--- config.mk ---
export PLATFORM = asap7
export DESIGN_NAME = load_store_unit
export DESIGN_NICKNAME = d
export VERILOG_FILES = /design/src/rtl/load_store_unit.sv
export SDC_FILE = /design/constraint.sdc
export NUM_CORES = 1
export LEC_CHECK = 0
export BUFFER_PORTS_ARGS = -buffer_cell BUFx2_ASAP7_75t_R
export CORE_ASPECT_RATIO = 1.5
export CORE_MARGIN = 1.2
export CORE_UTILIZATION = 49
export CORNER = BC
export CTS_BUF_LIST = BUFx4_ASAP7_75t_R BUFx8_ASAP7_75t_R
export CTS_CLUSTER_SIZE = 12
export DETAILED_ROUTE_END_ITERATION = 7
export GPL_TIMING_DRIVEN = 0
export PLACE_DENSITY = 0.87
export REMOVE_ABC_BUFFERS = 1
export SLEW_MARGIN = 20
export SYNTH_ARGS = -nofsm -noshare
export SYNTH_HDL_FRONTEND = slang
export SYNTH_SLANG_ARGS = --single-unit
--- constraint.sdc ---
# times in ps, capacitances in fF
create_clock -name clk -period 200 [get_ports clk]
set_input_delay 40 -clock clk [delete_from_list [all_inputs] [get_ports clk]]
set_output_delay 40 -clock clk [all_outputs]
set_load 10 [all_outputs]
--- src/rtl/load_store_unit.sv ---
// Purpose : data-side load/store unit; checks, formats and runs one core memory access over a valid/ready port.
// Latency : request accepted in IDLE, mem_req from the next cycle, result/retire one cycle after mem_ready.
// Backpress: core is stalled while a request is pending; mem_req is held with stable mem_* until mem_ready or timeout.
//
// Ports:
//   clk, reset (async active-low)      - clock and reset
//   req_valid/store/funct3/addr/wdata  - core request, held stable while stall is 1
//   stall, load_valid, load_data, fault- core-side status and load result
//   mem_req/we/addr/wdata/wstrb        - memory request (registered, stable during BUSY)
//   mem_ready, mem_rdata               - memory acceptance and read data
module load_store_unit #(
    parameter int unsigned TIMEOUT_CYCLES = 255
) (
    input  logic        clk,
    input  logic        reset,
    input  logic        req_valid,
    input  logic        req_store,
    input  logic [2:0]  req_funct3,
    input  logic [31:0] req_addr,
    input  logic [31:0] req_wdata,
    output logic        stall,
    output logic        load_valid,
    output logic [31:0] load_data,
    output logic        fault,
    output logic        mem_req,
    output logic        mem_we,
    output logic [31:0] mem_addr,
    output logic [31:0] mem_wdata,
    output logic [3:0]  mem_wstrb,
    input  logic        mem_ready,
    input  logic [31:0] mem_rdata
);

    typedef enum logic [1:0] {
        S_IDLE  = 2'd0,
        S_BUSY  = 2'd1,
        S_DONE  = 2'd2,
        S_FAULT = 2'd3
    } state_t;

    // Counter only has to reach TIMEOUT_CYCLES-1.
    localparam int unsigned CW       = (TIMEOUT_CYCLES < 2) ? 1 : $clog2(TIMEOUT_CYCLES);
    localparam bit          TO_EN    = (TIMEOUT_CYCLES != 0);
    localparam logic [CW-1:0] CNT_LAST = (TIMEOUT_CYCLES == 0) ? '0 : CW'(TIMEOUT_CYCLES - 1);

    state_t        state_q, state_d;
    logic [CW-1:0] cnt_q, cnt_d;
    logic [31:0]   addr_q, addr_d;
    logic          we_q, we_d;
    logic [31:0]   wdata_q, wdata_d;
    logic [3:0]    wstrb_q, wstrb_d;
    logic [1:0]    off_q, off_d;
    logic [2:0]    f3_q, f3_d;
    logic [31:0]   ldata_q, ldata_d;

    // ------------------------------------------------------------------
    // Request checking
    // ------------------------------------------------------------------
    logic req_illegal;
    logic req_misalign;

    always_comb begin
        req_illegal = 1'b0;
        if (req_store) begin
            req_illegal = (req_funct3 >= 3'd3);
        end else begin
            req_illegal = (req_funct3 == 3'd3) || (req_funct3 == 3'd6) || (req_funct3 == 3'd7);
        end
    end

    // funct3[1:0] encodes access size for every legal opcode (0 byte, 1 half, 2 word).
    always_comb begin
        req_misalign = 1'b0;
        case (req_funct3[1:0])
            2'd1:    req_misalign = req_addr[0];
            2'd2:    req_misalign = (req_addr[1:0] != 2'b00);
            default: req_misalign = 1'b0;
        endcase
    end

    // ------------------------------------------------------------------
    // Store formatting: replicate data across lanes, strobe selects lane(s)
    // ------------------------------------------------------------------
    logic [31:0] st_wdata;
    logic [3:0]  st_wstrb;

    always_comb begin
        st_wdata = req_wdata;
        st_wstrb = 4'b1111;
        case (req_funct3[1:0])
            2'd0: begin
                st_wdata = {4{req_wdata[7:0]}};
                st_wstrb = 4'b0001 << req_addr[1:0];
            end
            2'd1: begin
                st_wdata = {2{req_wdata[15:0]}};
                st_wstrb = req_addr[1] ? 4'b1100 : 4'b0011;
            end
            default: begin
                st_wdata = req_wdata;
                st_wstrb = 4'b1111;
            end
        endcase
    end

    // ------------------------------------------------------------------
    // Load formatting from the latched lane offset and funct3
    // ------------------------------------------------------------------
    logic [7:0]  ld_byte;
    logic [15:0] ld_half;
    logic [31:0] ld_fmt;

    always_comb begin
        ld_byte = mem_rdata[7:0];
        case (off_q)
            2'd0:    ld_byte = mem_rdata[7:0];
            2'd1:    ld_byte = mem_rdata[15:8];
            2'd2:    ld_byte = mem_rdata[23:16];
            default: ld_byte = mem_rdata[31:24];
        endcase
        ld_half = off_q[1] ? mem_rdata[31:16] : mem_rdata[15:0];

        ld_fmt = mem_rdata;
        case (f3_q)
            3'd0:    ld_fmt = {{24{ld_byte[7]}}, ld_byte};
            3'd4:    ld_fmt = {24'b0, ld_byte};
            3'd1:    ld_fmt = {{16{ld_half[15]}}, ld_half};
            3'd5:    ld_fmt = {16'b0, ld_half};
            default: ld_fmt = mem_rdata;
        endcase
    end

    // ------------------------------------------------------------------
    // FSM next-state and datapath capture
    // ------------------------------------------------------------------
    always_comb begin
        state_d = state_q;
        cnt_d   = cnt_q;
        addr_d  = addr_q;
        we_d    = we_q;
        wdata_d = wdata_q;
        wstrb_d = wstrb_q;
        off_d   = off_q;
        f3_d    = f3_q;
        ldata_d = ldata_q;

        case (state_q)
            S_IDLE: begin
                if (req_valid) begin
                    if (req_illegal || req_misalign) begin
                        state_d = S_FAULT;
                    end else begin
                        state_d = S_BUSY;
                        addr_d  = {req_addr[31:2], 2'b00};
                        we_d    = req_store;
                        wdata_d = st_wdata;
                        wstrb_d = req_store ? st_wstrb : 4'b0000;
                        off_d   = req_addr[1:0];
                        f3_d    = req_funct3;
                        cnt_d   = '0;
                    end
                end
            end
            S_BUSY: begin
                // A ready in the expiry cycle still completes the access.
                if (mem_ready) begin
                    state_d = S_DONE;
                    if (!we_q) begin
                        ldata_d = ld_fmt;
                    end
                end else if (TO_EN && (cnt_q == CNT_LAST)) begin
                    state_d = S_FAULT;
                end else begin
                    cnt_d = cnt_q + 1'b1;
                end
            end
            // The core still presents the retiring instruction in DONE, so req_valid is ignored.
            S_DONE:  state_d = S_IDLE;
            S_FAULT: state_d = S_IDLE;
            default: state_d = S_IDLE;
        endcase
    end

    always_ff @(posedge clk or negedge reset) begin
        if (!reset) begin
            state_q <= S_IDLE;
            cnt_q   <= '0;
            addr_q  <= '0;
            we_q    <= 1'b0;
            wdata_q <= '0;
            wstrb_q <= '0;
            off_q   <= '0;
            f3_q    <= '0;
            ldata_q <= '0;
        end else begin
            state_q <= state_d;
            cnt_q   <= cnt_d;
            addr_q  <= addr_d;
            we_q    <= we_d;
            wdata_q <= wdata_d;
            wstrb_q <= wstrb_d;
            off_q   <= off_d;
            f3_q    <= f3_d;
            ldata_q <= ldata_d;
        end
    end

    // ------------------------------------------------------------------
    // Outputs
    // ------------------------------------------------------------------
    // stall looks at req_valid combinationally, so it is gated by reset to stay 0 during reset.
    assign stall      = reset && (((state_q == S_IDLE) && req_valid) || (state_q == S_BUSY));
    assign mem_req    = (state_q == S_BUSY);
    assign load_valid = (state_q == S_DONE) && !we_q;
    assign fault      = (state_q == S_FAULT);
    assign load_data  = ldata_q;
    assign mem_we     = we_q;
    assign mem_addr   = addr_q;
    assign mem_wdata  = wdata_q;
    assign mem_wstrb  = wstrb_q;

endmodule
--- asap7_excerpts/config.mk ---
# Excerpt of asap7/config.mk
# The design's config.mk overrides what is set with ?=.
export DONT_USE_CELLS          = *x1p*_ASAP7* *xp*_ASAP7*
export DONT_USE_CELLS          += SDF* ICG*
export IO_PLACER_H             ?= M4
export IO_PLACER_V             ?= M5
export PLACE_DENSITY ?= 0.60
export MIN_ROUTING_LAYER       ?= M2
export MIN_CLK_ROUTING_LAYER   ?= M4
export MAX_ROUTING_LAYER       ?= M7
--- asap7_excerpts/tech.lef ---
# Excerpt of asap7/lef/asap7_tech_1x_201209.lef
LAYER M2
  TYPE ROUTING ;
  DIRECTION HORIZONTAL ;
  WIDTH 0.018 ;
  PITCH 0.045 0.036 ;
END M2
LAYER M3
  TYPE ROUTING ;
  DIRECTION VERTICAL ;
  PITCH 0.036 ;
  WIDTH 0.018 ;
END M3
LAYER M4
  TYPE ROUTING ;
  DIRECTION HORIZONTAL ;
  PITCH 0.048 ;
  WIDTH 0.024 ;
END M4
LAYER M5
  TYPE ROUTING ;
  DIRECTION VERTICAL ;
  PITCH 0.048 ;
  WIDTH 0.024 ;
END M5
LAYER M6
  TYPE ROUTING ;
  DIRECTION HORIZONTAL ;
  PITCH 0.064 ;
  WIDTH 0.032 ;
END M6
LAYER M7
  TYPE ROUTING ;
  DIRECTION VERTICAL ;
  PITCH 0.064 ;
  WIDTH 0.032 ;
  TYPE ROUTING ;
  DIRECTION VERTICAL ;
END M7
# Excerpt of asap7/lef/asap7sc7p5t_28_R_1x_220121a.lef
SITE asap7sc7p5t
  CLASS CORE ;
  SIZE 0.054 BY 0.270 ;
END asap7sc7p5t
--- asap7_excerpts/setRC.tcl ---
# Excerpt of asap7/setRC.tcl
# kohm/um and fF/um, for estimates until the routed wires are extracted.
set_layer_rc -layer M2 -resistance 4.62311E-02 -capacitance 1.84542E-01
set_layer_rc -layer M3 -resistance 3.63251E-02 -capacitance 1.53955E-01
set_layer_rc -layer M4 -resistance 2.03083E-02 -capacitance 1.89434E-01
set_layer_rc -layer M5 -resistance 1.93005E-02 -capacitance 1.71593E-01
set_layer_rc -layer M6 -resistance 1.18619E-02 -capacitance 1.76146E-01
set_layer_rc -layer M7 -resistance 1.25311E-02 -capacitance 1.47030E-01
set_wire_rc -signal -resistance 3.23151E-02 -capacitance 1.73323E-01
set_wire_rc -clock -resistance 5.13971E-02 -capacitance 1.44549E-01
--- asap7_excerpts/cells.lib ---
/* An excerpt, not the whole library; the values are those that the flow read. It holds, for a
   selection of cell families, the type with the most instances after synthesis (run 1). It also
   covers part of the worst setup path after layout (run 1). Delay tables are given for some arcs of
   that path, cut to the rows and columns near its slews and loads. Of an arc's conditions, only
   those that set its delay on the path are kept. Further tables are examples, with their first few
   index points only. Units and nominal conditions, the same in each file, are given once.
   Everything else is left out. */
/* asap7/lib/NLDM/asap7sc7p5t_AO_RVT_FF_nldm_211120.lib.gz */
library (asap7sc7p5t_AO_RVT_FF_nldm_211120) {
  delay_model : table_lookup;
  capacitive_load_unit (1,ff);
  leakage_power_unit : "1pW";
  time_unit : "1ps";
  voltage_unit : "1V";
  nom_temperature : 0;
  nom_voltage : 0.77;
  operating_conditions (PVT_0P77V_0C) {
    process : 1;
    temperature : 0;
    voltage : 0.77;
  }
  cell (AO21x1_ASAP7_75t_R) {
    area : 0.08748;
    leakage_power () {
      value : 82.0151;
    }
    pin (Y) {
      direction : output;
      function : "(A1 * A2) + (B)";
      max_capacitance : 46.08;
    }
    pin (A1) {
      direction : input;
      capacitance : 0.620008;
    }
    pin (A2) {
      direction : input;
      capacitance : 0.634173;
    }
    pin (B) {
      direction : input;
      capacitance : 0.634463;
    }
  }
}
/* asap7/lib/NLDM/asap7sc7p5t_INVBUF_RVT_FF_nldm_220122.lib.gz */
library (asap7sc7p5t_INVBUF_RVT_FF_nldm_211120) {
  lu_table_template (delay_template_7x7_x1) {
    variable_1 : input_net_transition;
    variable_2 : total_output_net_capacitance;
  }
  cell (INVx1_ASAP7_75t_R) {
    area : 0.04374;
    leakage_power () {
      value : 32.6162;
    }
    pin (Y) {
      direction : output;
      function : "!A";
      max_capacitance : 46.08;
      timing () {
        related_pin : "A";
        timing_sense : negative_unate;
        timing_type : combinational;
        cell_fall (delay_template_7x7_x1) {
          index_1 ("10, 20");
          index_2 ("2.88, 5.76");
          values ( \
            "11.3697, 17.9746", \
            "14.3589, 21.2492" \
          );
        }
      }
    }
    pin (A) {
      direction : input;
      capacitance : 0.683716;
    }
  }
}
/* asap7/lib/NLDM/asap7sc7p5t_OA_RVT_FF_nldm_211120.lib.gz */
library (asap7sc7p5t_OA_RVT_FF_nldm_211120) {
  lu_table_template (delay_template_7x7_x1) {
    variable_1 : input_net_transition;
    variable_2 : total_output_net_capacitance;
  }
  cell (OA21x2_ASAP7_75t_R) {
    area : 0.10206;
    pin (Y) {
      direction : output;
      function : "(A1 * B) + (A2 * B)";
      max_capacitance : 92.16;
      timing () {
        related_pin : "B";
        timing_sense : positive_unate;
        timing_type : combinational;
        when : "(A1 * A2)";
        cell_fall (delay_template_7x7_x1) {
          index_1 ("5, 10");
          index_2 ("1.44, 2.88");
          values ( \
            "12.4677, 14.5516", \
            "14.1352, 16.1933" \
          );
        }
      }
    }
    pin (A1) {
      direction : input;
      capacitance : 0.618357;
    }
    pin (A2) {
      direction : input;
      capacitance : 0.64849;
    }
    pin (B) {
      direction : input;
      capacitance : 0.636321;
    }
  }
}
/* asap7/lib/NLDM/asap7sc7p5t_SIMPLE_RVT_FF_nldm_211120.lib.gz */
library (asap7sc7p5t_SIMPLE_RVT_FF_nldm_250407) {
  lu_table_template (delay_template_7x7) {
    variable_1 : input_net_transition;
    variable_2 : total_output_net_capacitance;
  }
  cell (AND2x2_ASAP7_75t_R) {
    area : 0.08748;
    cell_leakage_power : 91.3895;
    leakage_power () {
      value : 91.3895;
    }
    pin (Y) {
      direction : output;
      function : "(A * B)";
      max_capacitance : 92.16;
    }
    pin (A) {
      direction : input;
      capacitance : 0.565527;
    }
    pin (B) {
      direction : input;
      capacitance : 0.577011;
    }
  }
  cell (OR3x1_ASAP7_75t_R) {
    area : 0.08748;
    pin (Y) {
      direction : output;
      function : "(A) + (B) + (C)";
      max_capacitance : 46.08;
      timing () {
        related_pin : "A";
        timing_sense : positive_unate;
        timing_type : combinational;
        cell_fall (delay_template_7x7) {
          index_1 ("20, 40");
          index_2 ("0.72, 1.44, 2.88, 5.76");
          values ( \
            "22.079, 24.6317, 28.8915, 36.2849", \
            "26.5332, 29.1725, 33.542, 41.0852" \
          );
        }
      }
    }
    pin (A) {
      direction : input;
      capacitance : 0.653695;
    }
    pin (B) {
      direction : input;
      capacitance : 0.613187;
    }
    pin (C) {
      direction : input;
      capacitance : 0.646268;
    }
  }
}
/* asap7/lib/NLDM/asap7sc7p5t_SEQ_RVT_FF_nldm_220123.lib */
library (asap7sc7p5t_SEQ_RVT_FF_nldm_220123) {
  lu_table_template (delay_template_7x7) {
    variable_1 : input_net_transition;
    variable_2 : total_output_net_capacitance;
  }
  power_lut_template (passive_power_template_7x1) {
    variable_1 : input_transition_time;
  }
  cell (DFFASRHQNx1_ASAP7_75t_R) {
    area : 0.37908;
    leakage_power () {
      value : 190.671;
    }
    pin (QN) {
      direction : output;
      function : "IQN";
      max_capacitance : 46.08;
      timing () {
        related_pin : "CLK";
        timing_sense : non_unate;
        timing_type : rising_edge;
        cell_rise (delay_template_7x7) {
          index_1 ("10, 20");
          index_2 ("1.44, 2.88, 5.76");
          values ( \
            "42.001, 47.8334, 57.5094", \
            "44.7092, 50.5411, 60.2201" \
          );
        }
      }
    }
    pin (CLK) {
      direction : input;
      capacitance : 0.503152;
      internal_power () {
        when : "(!D * !RESETN * !SETN * !QN)";
        rise_power (passive_power_template_7x1) {
          index_1 ("5, 10");
          values ( \
            "0.3345, 0.32966" \
          );
        }
      }
    }
    pin (D) {
      direction : input;
      capacitance : 0.623429;
    }
    pin (RESETN) {
      direction : input;
      capacitance : 0.802909;
    }
    pin (SETN) {
      direction : input;
      capacitance : 1.16446;
    }
    ff (IQN,IQNN) {
      clear : "!SETN";
      clocked_on : "CLK";
      next_state : "!D";
      preset : "!RESETN";
    }
  }
}
After elaboration in Yosys (flattened, before gate mapping)
Cells that the tools add are included.
{"block": "totals", "register_bits": 114, "latch_bits": 0, "ram_bits": 0, "romBits": 0, "inputBits": 104, "out_inout_bits": 105, "word_cells": 71, "mem_count": 0}
{"block": "op_classes", "n_addsub": 1, "n_mul": 0, "n_div": 0, "order_cmp": 1, "n_eq_ne": 19, "shift": 1, "muxes": 19, "bitwise_logic": 2, "reduce_logical": 19}
{"op": "32-bit case mux with 4 select lines", "n": 1}
{"op": "32-bit case mux with 2 select lines", "n": 1}
{"op": "8-bit two-way mux", "n": 4}
{"op": "8-bit case mux with 3 select lines", "n": 1}
{"op": "16-bit two-way mux", "n": 1}
{"op": "8-bit case mux with 2 select lines", "n": 1}
{"op": "3-bit == test, second input constant", "n": 4}
{"op": "8-bit by 1-bit adder with 8-bit output, second input constant", "n": 1}
{"op": "2-bit == test, second input constant", "n": 4}
{"op": "8-bit == test, second input constant", "n": 1}
{"op": "2-bit two-way mux", "n": 4}
{"op": "4-bit two-way mux", "n": 2}
{"op": "2-bit inequality test, second input constant", "n": 4}
{"op": "4-bit case mux with 2 select lines", "n": 1}
{"op": "2-bit by 1-bit == test with 1-bit output, second input constant", "n": 3}
{"op": "2-bit logical NOT", "n": 3}
{"op": "2-bit case mux with 3 select lines", "n": 1}
{"op": "3-bit AND reduction", "n": 2}
{"op": "5-bit AND reduction", "n": 1}
{"op": "1-bit logical OR", "n": 4}
{"op": "2-bit nonzero test", "n": 2}
{"op": "1-bit by 2-bit left shift with 4-bit output, first input constant", "n": 1}
{"op": "3-bit by 1-bit == test with 1-bit output, second input constant", "n": 1}
{"op": "3-bit by 2-bit == test with 1-bit output, second input constant", "n": 1}
{"op": "other kinds (10)", "n": 13}

Depth between registers and ports, before layout
Gate-level depths: netlist (run 1).
{"block": "depth", "word_depth": 8, "mapped_depth": 8, "ltp_nobuf": 6}

Worst setup path after synthesis (run 1)
No wires, ideal clock.
{"block": "synth_path", "path_type": "flip-flop to flip-flop", "startpoint": "register we_q, in the netlist mem_we", "endpoint": "register ldata_q[16], in the netlist load_data[16]", "setup_time_ps": 16.2, "arrival_time_ps": 195.5, "required_time_ps": 183.8, "path_slack_ps": -11.8, "path_stages_with_launch": 7, "n_path_buf": 3, "period_less_slack_ps": 211.8, "path_cell_list": "DFFASRHQNx1 > INVx1 > OR4x1 > BUFx3 > BUFx4f > BUFx2 > AOI22x1"}
{"block": "synth_via", "elab_chain_cells": 2}
{"item": "start, declared", "line": "49", "source": "logic we_q, we_d;"}
{"item": "start signal, assigned", "line": "199", "source": "we_q <= we_d;"}
{"item": "1-bit inverter (no source line)"}
{"item": "3-bit AND reduction (no source line)"}
{"item": "end signal, assigned", "line": "204", "source": "ldata_q <= ldata_d;"}
{"item": "end, declared", "line": "54", "source": "logic [31:0] ldata_q, ldata_d;"}
Every way passes these cells.
A chain may end at the register's enable or synchronous reset.

Final worst setup path (run 1)
{"block": "layout_path", "startpoint": "register state_q[1]", "endpoint": "register wdata_q[15], in the netlist mem_wdata[15]"}
{"block": "layout_via", "elab_chain_cells": 2}
{"item": "start, declared", "line": "46", "source": "state_t state_q, state_d;"}
{"item": "start signal, assigned", "line": "196", "source": "state_q <= state_d;"}
{"item": "2-bit logical NOT", "line": "147", "source": "case (state_q)"}
{"item": "3-bit AND reduction (no source line)"}
{"item": "end signal, assigned", "line": "200", "source": "wdata_q <= wdata_d;"}
{"item": "end, declared", "line": "50", "source": "logic [31:0] wdata_q, wdata_d;"}
Every way passes these cells.

The excerpt's cells in the synthesized netlist (run 1)
{"lib_cell": "INVx1", "n": 133, "area_um2": 5.817}
{"lib_cell": "DFFASRHQNx1", "n": 114, "area_um2": 43.215}
{"lib_cell": "AO21x1", "n": 75, "area_um2": 6.561}
{"lib_cell": "AND2x2", "n": 56, "area_um2": 4.899}
{"lib_cell": "OA21x2", "n": 26, "area_um2": 2.654}
{"lib_cell": "OR3x1", "n": 12, "area_um2": 1.050}
{"lib_cell": "types not in the excerpt (25)", "n": 251, "area_um2": 26.798}
{"lib_cell": "total", "n": 667, "area_um2": 90.994}

Slew, load and delay along the final worst setup path (run 1)
Extracted parasitics: loads include the wires, and delays are computed at the effective capacitance, not at the whole load.
{"block": "layout_launch", "path_type": "flip-flop to flip-flop", "launch_clk_at_ps": 56.6}
{"lib_cell": "DFFASRHQNx1", "arc": "CLK->QN", "edge_in_out": "rise->rise", "wire_delay_in_ps": 0.0, "input_transition_ps": 13.1, "output_load_fF": 1.67, "cell_delay_ps": 43.7, "t_out_ps": 100.3}
{"lib_cell": "INVx1", "arc": "A->Y", "edge_in_out": "rise->fall", "wire_delay_in_ps": 0.1, "input_transition_ps": 19.9, "output_load_fF": 4.24, "cell_delay_ps": 17.4, "t_out_ps": 117.9}
{"lib_cell": "OR3x1", "arc": "A->Y", "edge_in_out": "fall->fall", "wire_delay_in_ps": 0.1, "input_transition_ps": 25.3, "output_load_fF": 2.02, "cell_delay_ps": 27.5, "t_out_ps": 145.5}
{"lib_cell": "AO21x2", "arc": "B->Y", "edge_in_out": "fall->fall", "wire_delay_in_ps": 0.1, "input_transition_ps": 15.5, "output_load_fF": 3.63, "cell_delay_ps": 24.0, "t_out_ps": 169.6}
{"lib_cell": "BUFx16f", "arc": "A->Y", "edge_in_out": "fall->fall", "wire_delay_in_ps": 0.3, "input_transition_ps": 14.4, "output_load_fF": 27.32, "cell_delay_ps": 18.8, "t_out_ps": 188.7}
{"lib_cell": "BUFx16f", "arc": "A->Y", "edge_in_out": "fall->fall", "wire_delay_in_ps": 4.1, "input_transition_ps": 21.0, "output_load_fF": 30.97, "cell_delay_ps": 20.4, "t_out_ps": 213.2}
{"lib_cell": "AO21x1", "arc": "B->Y", "edge_in_out": "fall->fall", "wire_delay_in_ps": 13.7, "input_transition_ps": 45.9, "output_load_fF": 0.70, "cell_delay_ps": 22.0, "t_out_ps": 248.9}
{"lib_cell": "OA21x2", "arc": "B->Y", "edge_in_out": "fall->fall", "wire_delay_in_ps": 0.0, "input_transition_ps": 7.8, "output_load_fF": 0.66, "cell_delay_ps": 12.3, "t_out_ps": 261.2}
{"block": "layout_capture", "arrival_time_ps": 261.3, "required_time_ps": 251.7, "path_slack_ps": -9.5}

==> results of run 1 <==
-- worst paths after layout --
path	startpoint	end	slack (ps)	cells past startpoint
worst max-delay path	state_q[1]$_DFFE_PN0P_	mem_wdata[15]$_DFFE_PN0P_	-10	7
worst min-delay path	mem_rdata[25]	load_data[25]$_DFFE_PN0P_	2	3
worst max register to register	state_q[1]$_DFFE_PN0P_	mem_wdata[15]$_DFFE_PN0P_	-10	7
worst min register to register	load_data[21]$_DFFE_PN0P_	load_data[21]$_DFFE_PN0P_	39	1
max in group asynchronous	reset	mem_wdata[1]$_DFFE_PN0P_	153	3
min in group asynchronous	reset	mem_wdata[26]$_DFFE_PN0P_	7	3
-- power by group through the flow --
stage	clock network (W)	logic [W]	registers, W
floorplan	0	0.00256	0.00173
CTS	0.000865	0.00336	0.00172
detailed placement	0	0.00324	0.00177
global route	0.000893	0.00351	0.00173
finish	0.000860	0.00341	0.00171
global placement	0	0.00323	0.00177
-- flip-flops by register name, summed over array words and instances (netlist names) --
name	cells
cnt_q	8
f3_q	3
load_data	32
mem_addr	30
mem_wdata	32
mem_we	1
mem_wstrb	4
off_q	2
state_q	2
-- cell type report --
type	count	area [sq um]
sequential	114	43.2
clock inverter	14	1.71
inverter	133	5.90
clock buffer	18	3.08
multi-input combinational	376	38.7
tap	122	3.56
timing repair buffer	254	21.1
tie	116	5.07
fill	910	60.0
-- worst max-delay path, stage by stage, from the launching register on --
cell	delay, ps
DFFASRHQNx1	44
INVx1	17
OR3x1	28
AO21x2	24
BUFx16f	19
BUFx16f	20
AO21x1	22
OA21x2	12
-- layout by cell type (no fill, tap or decap), types with 2 or more instances in the layout --
| master | count |
|---|---|
| BUFx2 | 218 |
| INVx1 | 130 |
| DFFASRHQNx1 | 114 |
| TIEHIx1 | 114 |
| AO21x1 | 74 |
| AND2x2 | 56 |
| NAND2x1 | 51 |
| OA211x2 | 31 |
| AOI21x1 | 30 |
| AOI22x1 | 27 |
| OA21x2 | 26 |
| BUFx8 | 18 |
| BUFx3 | 15 |
| OR3x1 | 12 |
| BUFx6f | 12 |
| OR2x2 | 10 |
| NOR2x1 | 8 |
| AO22x1 | 7 |
| OAI21x1 | 7 |
| AND3x1 | 6 |
| INVx3 | 6 |
| AO221x1 | 6 |
| OR4x1 | 5 |
| AOI211x1 | 4 |
| INVx4 | 4 |
| OA22x2 | 4 |
| INVx5 | 4 |
| BUFx16f | 4 |
| OR4x2 | 2 |
| NAND3x1 | 2 |
| AND4x1 | 2 |
| TIELOx1 | 2 |
| BUFx4f | 2 |
-- metrics by stage --
stage | instances | TNS (ps)
CTS | 1138 | -12.1
global placement | 1066 | -20343
global route | 1147 | -116
finish | 1147 | -51.0
floorplan | 738 | -11366
detailed placement | 1073 | -9407
-- what timing repair did --
item	CTS	global route
endpoints found under the hold margin	33	3
gates cloned	1	2
setup endpoints to repair	112	37
resized for setup	16	10
pin swaps	3	7
setup buffers	15	4
hold buffers	17	3
-- logic make-up after synthesis --
family	Yosys count	share of synthesized area (%)
flip-flops	114	47.5
buffers and inverters	176	10.1
other	2	0.0961
XOR/XNOR	1	0.176
AND/OR/NAND/NOR	156	15.4
AO/OA/AOI/OAI	218	26.8
-- per-layer routing --
layer	global-route usage [%]	share of wire [%]	vias up
M3	22.1	51	538
M6	0	0	0
M1	-	-	2756
M5	4.32	5.9	0
M7	0	0	-
M2	20.5	31	3964
M4	4.44	12	114
==> impl_metrics.toml, run 1 <==
[timing]
layout_setup_ws_ps = -9.53
finalMaxSlewViolations = 0
setup_viol = 14
final-hold-violation-count = 0
fin_skew_ps = 3.85
fin_crit_sh_pct = 105
hold_slack_ps = 1.51
rsz0062_at_grt = "yes"
period_needed_ps = 210
slew_headroom_pct = 65.8
max_freq_mhz = 4770
max_slew.worst_pin.slew_ps = 109

[floorplan]
coreArea_sq_um = 182
dieWidth_um = 13.5
dieArea_sq_um = 258
fp-row-count = 61
die_h_um = 19.1
start_util_pct = 49.9
ios = 209

[clock_tree]
cts_max_path_buffers = 2
numClockSinks = 114
htree_levels = 4
clk_pin_slew_ps = 13
clk_latency_ps = 57
cts_made_buffers = 17
cts_tree = "built"
clk_root_buffer_cell = "BUFx4"

[power]
power_frac_seq_pct = 28.6
design_power_total_w = 0.00598
leakage_nw = 61.9
power_density_nw_per_um2 = 48900
switching_power_w = 0.00299
combPwrFrac_pct = 57.0
switching_share_pct = 49.9
p_clk_share_pct = 14.4
ir_worst_vdd_v = 0.0239
p_int_w = 0.00299

[routing]
antenna_left = 0
wl_m3_mm = 1.16
drt_iter0_drc = 81
drc = 0
routed_wirelength_mm = 2.29
post_drt_wl_per_cell_um = 1.99
drtPass1Iterations = 4
via_per_inst = 6.43
wl_m4_um = 284
via_count = 7372
wl_m2_um = 704

[synth]
synth_area_leaders = "DFFASRHQNx1 47%, AO21x1 7.2%, INVx1 6.4%, AND2x2 5.4%, NAND2x1 4.9%"
netlist_area_sq_um = 91.0
synth_common_cells = "133 x INVx1, 114 x DFFASRHQNx1, 75 x AO21x1"
synth_seq_cells = 114
synth.yosys.seq_area_share_pct = 47.5
synth_top_area_share_pct = 47.5
synthFlopType = "DFFASRHQNx1"
async_reset_ff_share_pct = 100
synthCells = 667
synth.most_common_cell = "INVx1"
yosysWarningCount = 1
synth_top_area_cell = "DFFASRHQNx1"
syn_avg_cell_area_sq_um = 0.136
yosysUniqueCellTypes = 31

[cells_and_area]
area_growth_pct = 34.4
fin_area_sq_um = 122
nets = 1116
drive_gt1_share_pct = 41.2
final_core_util_pct = 67.1
diodes = 0

[critical_path]
crit_required_ps = 252
end_kind = "register"
worstSetupPathType = "reg2reg"
startpoint_type = "register"
critPathArrivalTime_ps = 261
worst-path-max-fanout = 32

[global_routing]
grt_usage_pct = 10.5
grt_pass1_wl_mm = 3.52
grt_max_degree = 50
grt_pass1_vias = 7087
gr-total-overflow = 0

[place]
port_buffers = 206
hpwl_mm = 1.63
placed_cell_area_sq_um = 113
dp_slack_ps = -155
gp_congestion = 0.544

[flow_run]
maxCapViolCount = 0

[worst_hold_path]
worstHoldPathType = "in2reg"

[run_status]
violations = "negative setup slack"
outcome = "complete, but fails checks"
No activity file was read; power rests on OpenSTA's default activity.
==> run 2: changes to the inputs <==
--- a/constraint.sdc
+++ b/constraint.sdc
@@ -4,2 +4,2 @@
 set_output_delay 40 -clock clk [all_outputs]
-set_load 10 [all_outputs]
+set_load 2 [all_outputs]
==> impl_metrics.toml, run 2 (same netlist as run 1, synthesis figures left out) <==
[run_status]
outcome = "complete, but fails checks"
violations = "negative setup slack"

[cells_and_area]
multi_input_area_sq_um = 38.7
regArea_sq_um = 43.2
diodes = 0
fillCellCount = 910
final_cell_mix = "219 x BUFx2, 129 x INVx1, 114 x DFFASRHQNx1, 114 x TIEHIx1, 74 x AO21x1"
fin_area_sq_um = 122
final_cells = 1144
area_growth_pct = 33.9
drive_gt1_share_pct = 41.1
final_common_cell = "BUFx2"
nets = 1113

[critical_path]
crit_required_ps = 160
critPathArrivalTime_ps = 163
cpMostUsedCell = "BUFx3"
worstReg2RegEnd = "load_data[19]$_DFFE_PN0P_"
r2r_setup_slack_ps = -3
cp_slowest_cell = "DFFASRHQNx1"
cp_num_cells = 3
worst-path-max-fanout = 3
rr_worst_depth = 6
worstSetupPathType = "reg2out"
worst-path-buf-inv = 2
startpoint_type = "register"
cp_slowest_stage_delay_ps = 47
crit_family = "flip-flops"
r2r_start = "off_q[1]$_DFFE_PN0P_"
endpoint = "stall"
end_kind = "output pin"
crit_path_cell_trace = "BUFx3 > OA211x2 > BUFx3"
worstSetupStartpoint = "state_q[1]$_DFFE_PN0P_"

[place]
hpwl_mm = 1.63
gp_congestion = 0.544
dp_slack_ps = -155
port_buffers = 206
dp.cells = 1073
placed_cell_area_sq_um = 113

[power]
ir_worst_vdd_v = 0.0204
leakage_nw = 61.6
switching_share_pct = 38.6
power_frac_seq_pct = 35.5
p_int_w = 0.00295
power_density_nw_per_um2 = 39500
p_clk_share_pct = 17.9
switching_power_w = 0.00186
combPwrFrac_pct = 46.6

[routing]
wl_m3_mm = 1.16
wl_m4_um = 293
routed_wirelength_mm = 2.28
drtPass1Iterations = 3
antenna_left = 0
wl_m2_um = 692
post_drt_wl_per_cell_um = 1.99
drc = 0
via_per_inst = 6.42
drt_iter0_drc = 84
via_count = 7349

[floorplan]
dieWidth_um = 13.5
coreArea_sq_um = 182
ios = 209
start_util_pct = 49.9
fp-row-count = 61
dieArea_sq_um = 258
die_h_um = 19.1

[timing]
rsz0062_at_grt = "yes"
max_slew.worst_pin.slew_ps = 111
slew_headroom_pct = 65.2
final-hold-violation-count = 0
layout_setup_ws_ps = -3.29
tns_ps = -16.2
period_needed_ps = 203
setup_viol = 9
finalMaxSlewViolations = 0
fin_skew_ps = 4.14
fin_crit_sh_pct = 102
max_freq_mhz = 4920
hold_slack_ps = 1.34

[flow_run]
maxCapViolCount = 0

[global_routing]
grt_usage_pct = 10.5
grt_pass1_vias = 7085
gr-total-overflow = 0
grt_max_degree = 50
grt_pass1_wl_mm = 3.50

[clock_tree]
cts_tree = "built"
cts_max_path_buffers = 2
clk_latency_ps = 57
htree_levels = 4
clk_pin_slew_ps = 13
cts_made_buffers = 17
clk_root_buffer_cell = "BUFx4"
numClockSinks = 114

[worst_hold_path]
worstHoldPathType = "in2reg"
min_from = "mem_rdata[9]"
-- run 2: worst min-delay path by stage --
stage	end	slack (ps)	depth (start not counted)
5_1_grt	load_data[25]$_DFFE_PN0P_	0.1	3
2_1_floorplan	cnt_q[0]$_DFFE_PN0P_	23	0
3_3_place_gp	load_data[20]$_DFFE_PN0P_	38	1
3_5_place_dp	load_data[28]$_DFFE_PN0P_	38	1
4_1_cts	load_data[25]$_DFFE_PN0P_	0.09	3
6_report	load_data[9]$_DFFE_PN0P_	1	3
-- run 2: power by group through the flow --
stage	registers (W)	clock network (W)	logic, W
4_1_cts	0.00172	0.000865	0.00220
2_1_floorplan	0.00173	0	0.00143
5_1_grt	0.00173	0.000893	0.00235
3_3_place_gp	0.00177	0	0.00209
6_report	0.00171	0.000860	0.00224
3_5_place_dp	0.00177	0	0.00210
-- run 2: worst min-delay path: stages --
cell and delay, ps:
BUFx2 12, AOI22x1 8, AOI22x1 8
-- run 2: routing by layer --
metal | part of all wire (%) | GRT usage [%]
M5 | 5.9 | 4.34
M6 | 0 | 0
M7 | 0 | 0
M4 | 13 | 4.44
M2 | 30 | 20.4
M3 | 51 | 22.1
-- run 2: metrics by stage --
stage	util (%)	total power, W
floorplan	-	0.00316
global placement	61.0	0.00386
detailed placement	62.0	0.00387
CTS	66.3	0.00479
global route	66.8	0.00497
finish	66.8	0.00481
-- run 2: area by class of cell --
cell class,instances,area share [%]
Sequential cell,114,35.5
Timing Repair Buffer,251,17.0
Inverter,133,4.85
Multi-Input combinational cell,376,31.7
Clock buffer,18,2.52
Tie cell,116,4.16
Clock inverter,14,1.40
Tap cell,122,2.92
-- run 2: repair_timing --
item	CTS	global route
hold buffers	17	2
pin swaps	3	1
gates cloned	1	2
resized for setup	9	6
setup buffers	14	3
hold endpoints to repair	33	2
endpoints found under the setup margin	111	36
==> run 3: changes to the inputs <==
CORE_UTILIZATION = 55   (was 49)
PLACE_DENSITY = 0.91   (was 0.87)
RECOVER_POWER = 50   (was not set)
REMOVE_ABC_BUFFERS = not set   (was 1)
clock period = 225 ps   (was 200 ps; I/O delays follow)
==> impl_metrics.toml, run 3 (same netlist as run 1, synthesis figures left out) <==
[cells_and_area]
fin_area_sq_um = 120
final_cell_mix = "243 x BUFx2, 133 x INVx1, 114 x DFFASRHQNx1, 114 x TIEHIx1, 75 x AO21x1"
drive_gt1_share_pct = 40.8
diodes = 0
final_cells = 1143
final_common_cell = "BUFx2"
nets = 1120
final_core_util_pct = 74.9
area_growth_pct = 32.1

[critical_path]
worstReg2RegEnd = "load_data[0]$_DFFE_PN0P_"
worstSetupPathType = "in2out"
startpoint_type = "input pin"
worst-path-max-fanout = 48
crit_required_ps = 180
rr_worst_depth = 7
r2r_start = "off_q[1]$_DFFE_PN0P_"
r2r_setup_slack_ps = 8
critPathArrivalTime_ps = 176
end_kind = "output pin"

[worst_hold_path]
worstHoldPathType = "in2reg"
min_from = "req_funct3[2]"
holdPathStages = 2
hold_path_end = "f3_q[2]$_DFFE_PN0P_"

[routing]
via_per_inst = 6.50
wl_m3_mm = 1.22
drt_iter0_drc = 88
drtPass1Iterations = 4
drc = 0
routed_wirelength_mm = 2.33
wl_m4_um = 317
via_count = 7433
wl_m2_um = 664
post_drt_wl_per_cell_um = 2.04
antenna_left = 0

[floorplan]
dieWidth_um = 12.9
die_h_um = 18.2
coreArea_sq_um = 160
dieArea_sq_um = 234
ios = 209
start_util_pct = 56.7
fp-row-count = 57

[clock_tree]
cts_tree = "built"
numClockSinks = 114
htree_levels = 4
clk_root_buffer_cell = "BUFx4"
clk_latency_ps = 58
cts_max_path_buffers = 2
clk_pin_slew_ps = 12
cts_made_buffers = 17

[run_status]
outcome = "finished clean"

[place]
gp_congestion = 0.579
placed_cell_area_sq_um = 115
hpwl_mm = 1.88
port_buffers = 206
dp.cells = 1103

[timing]
max_freq_mhz = 4520
hold_slack_ps = 3.41
final-hold-violation-count = 0
rsz0062_at_grt = "no"
period_needed_ps = 221
finalMaxSlewViolations = 0
setup_viol = 0
slew_headroom_pct = 50.1
fin_crit_sh_pct = 98.2
max_slew.worst_pin.slew_ps = 160
fin_skew_ps = 4.20

[power]
ir_worst_vdd_v = 0.0148
leakage_nw = 58.9
power_density_nw_per_um2 = 35100

[global_routing]
grt_max_degree = 50
grt_pass1_vias = 6953
grt_usage_pct = 12.0
gr-total-overflow = 0
grt_pass1_wl_mm = 3.54

[flow_run]
maxCapViolCount = 0
run 3: layer usage:
metal	global-route usage [%]	up-vias	part of all wire, %
M7	0	-	0
M6	0	0	0
M5	4.64	0	5.5
M4	5.16	121	14
M3	26.2	610	52
M2	22.9	3941	29
M1	-	2761	-
run 3: layout make-up:
type                    instances  area (sq um)
flip-flops and latches        114          43.2
fillers                       813          40.2
multi-input cells             375          38.5
repair buffers                217          16.2
inverters                     133          5.82
tie cells                     116          5.07
plain buffers                  42          3.37
well taps                     114          3.32
clock buffers                  19          3.11
clock inverters                13          1.63
run 3: power breakdown:
| group | leakage [nW] | internal [W] | total, W | switching, W |
|---|---|---|---|---|
| combinational | 41.9 | 0.000909 | 0.00196 | 0.00105 |
| sequential | 13.4 | 0.00129 | 0.00151 | 0.000220 |
| clock | 3.60 | 0.000393 | 0.000750 | 0.000357 |
run 3: how the worst max path moves through the flow:
stage | from | end
after detailed placement | mem_rdata[7] | load_data[29]$_DFFE_PN0P_
after global routing | reset | stall
after global placement | reset | stall
final | reset | stall
after CTS | off_q[1]$_DFFE_PN0P_ | load_data[29]$_DFFE_PN0P_
after floorplan | off_q[1]$_DFFE_PN0P_ | load_data[21]$_DFFE_PN0P_
run 3: worst max-delay path, cell delays in order:
cell and delay [ps]:
BUFx2 11, BUFx2 18, BUFx16f 19, OA211x2 44
BUFx2 16
run 3: timing repair:
action | CTS | global route
hold buffers | 1 | 2
hold endpoints to repair | 24 | 3
endpoints found under the setup margin | 9 | 22
cloned | 0 | 0
setup buffers | 0 | 6
pin swaps | 1 | 0
resized for setup | 0 | 3
run 3: through the flow:
stage	setup WS (ps)	TNS, ps	power [W]
finish	3.99	0	0.00422
global route	1.17	0	0.00437
CTS	1.57	0	0.00422
detailed placement	-2.76	-19.9	0.00347
global placement	-122	-128	0.00344
floorplan	18.7	0	0.00285
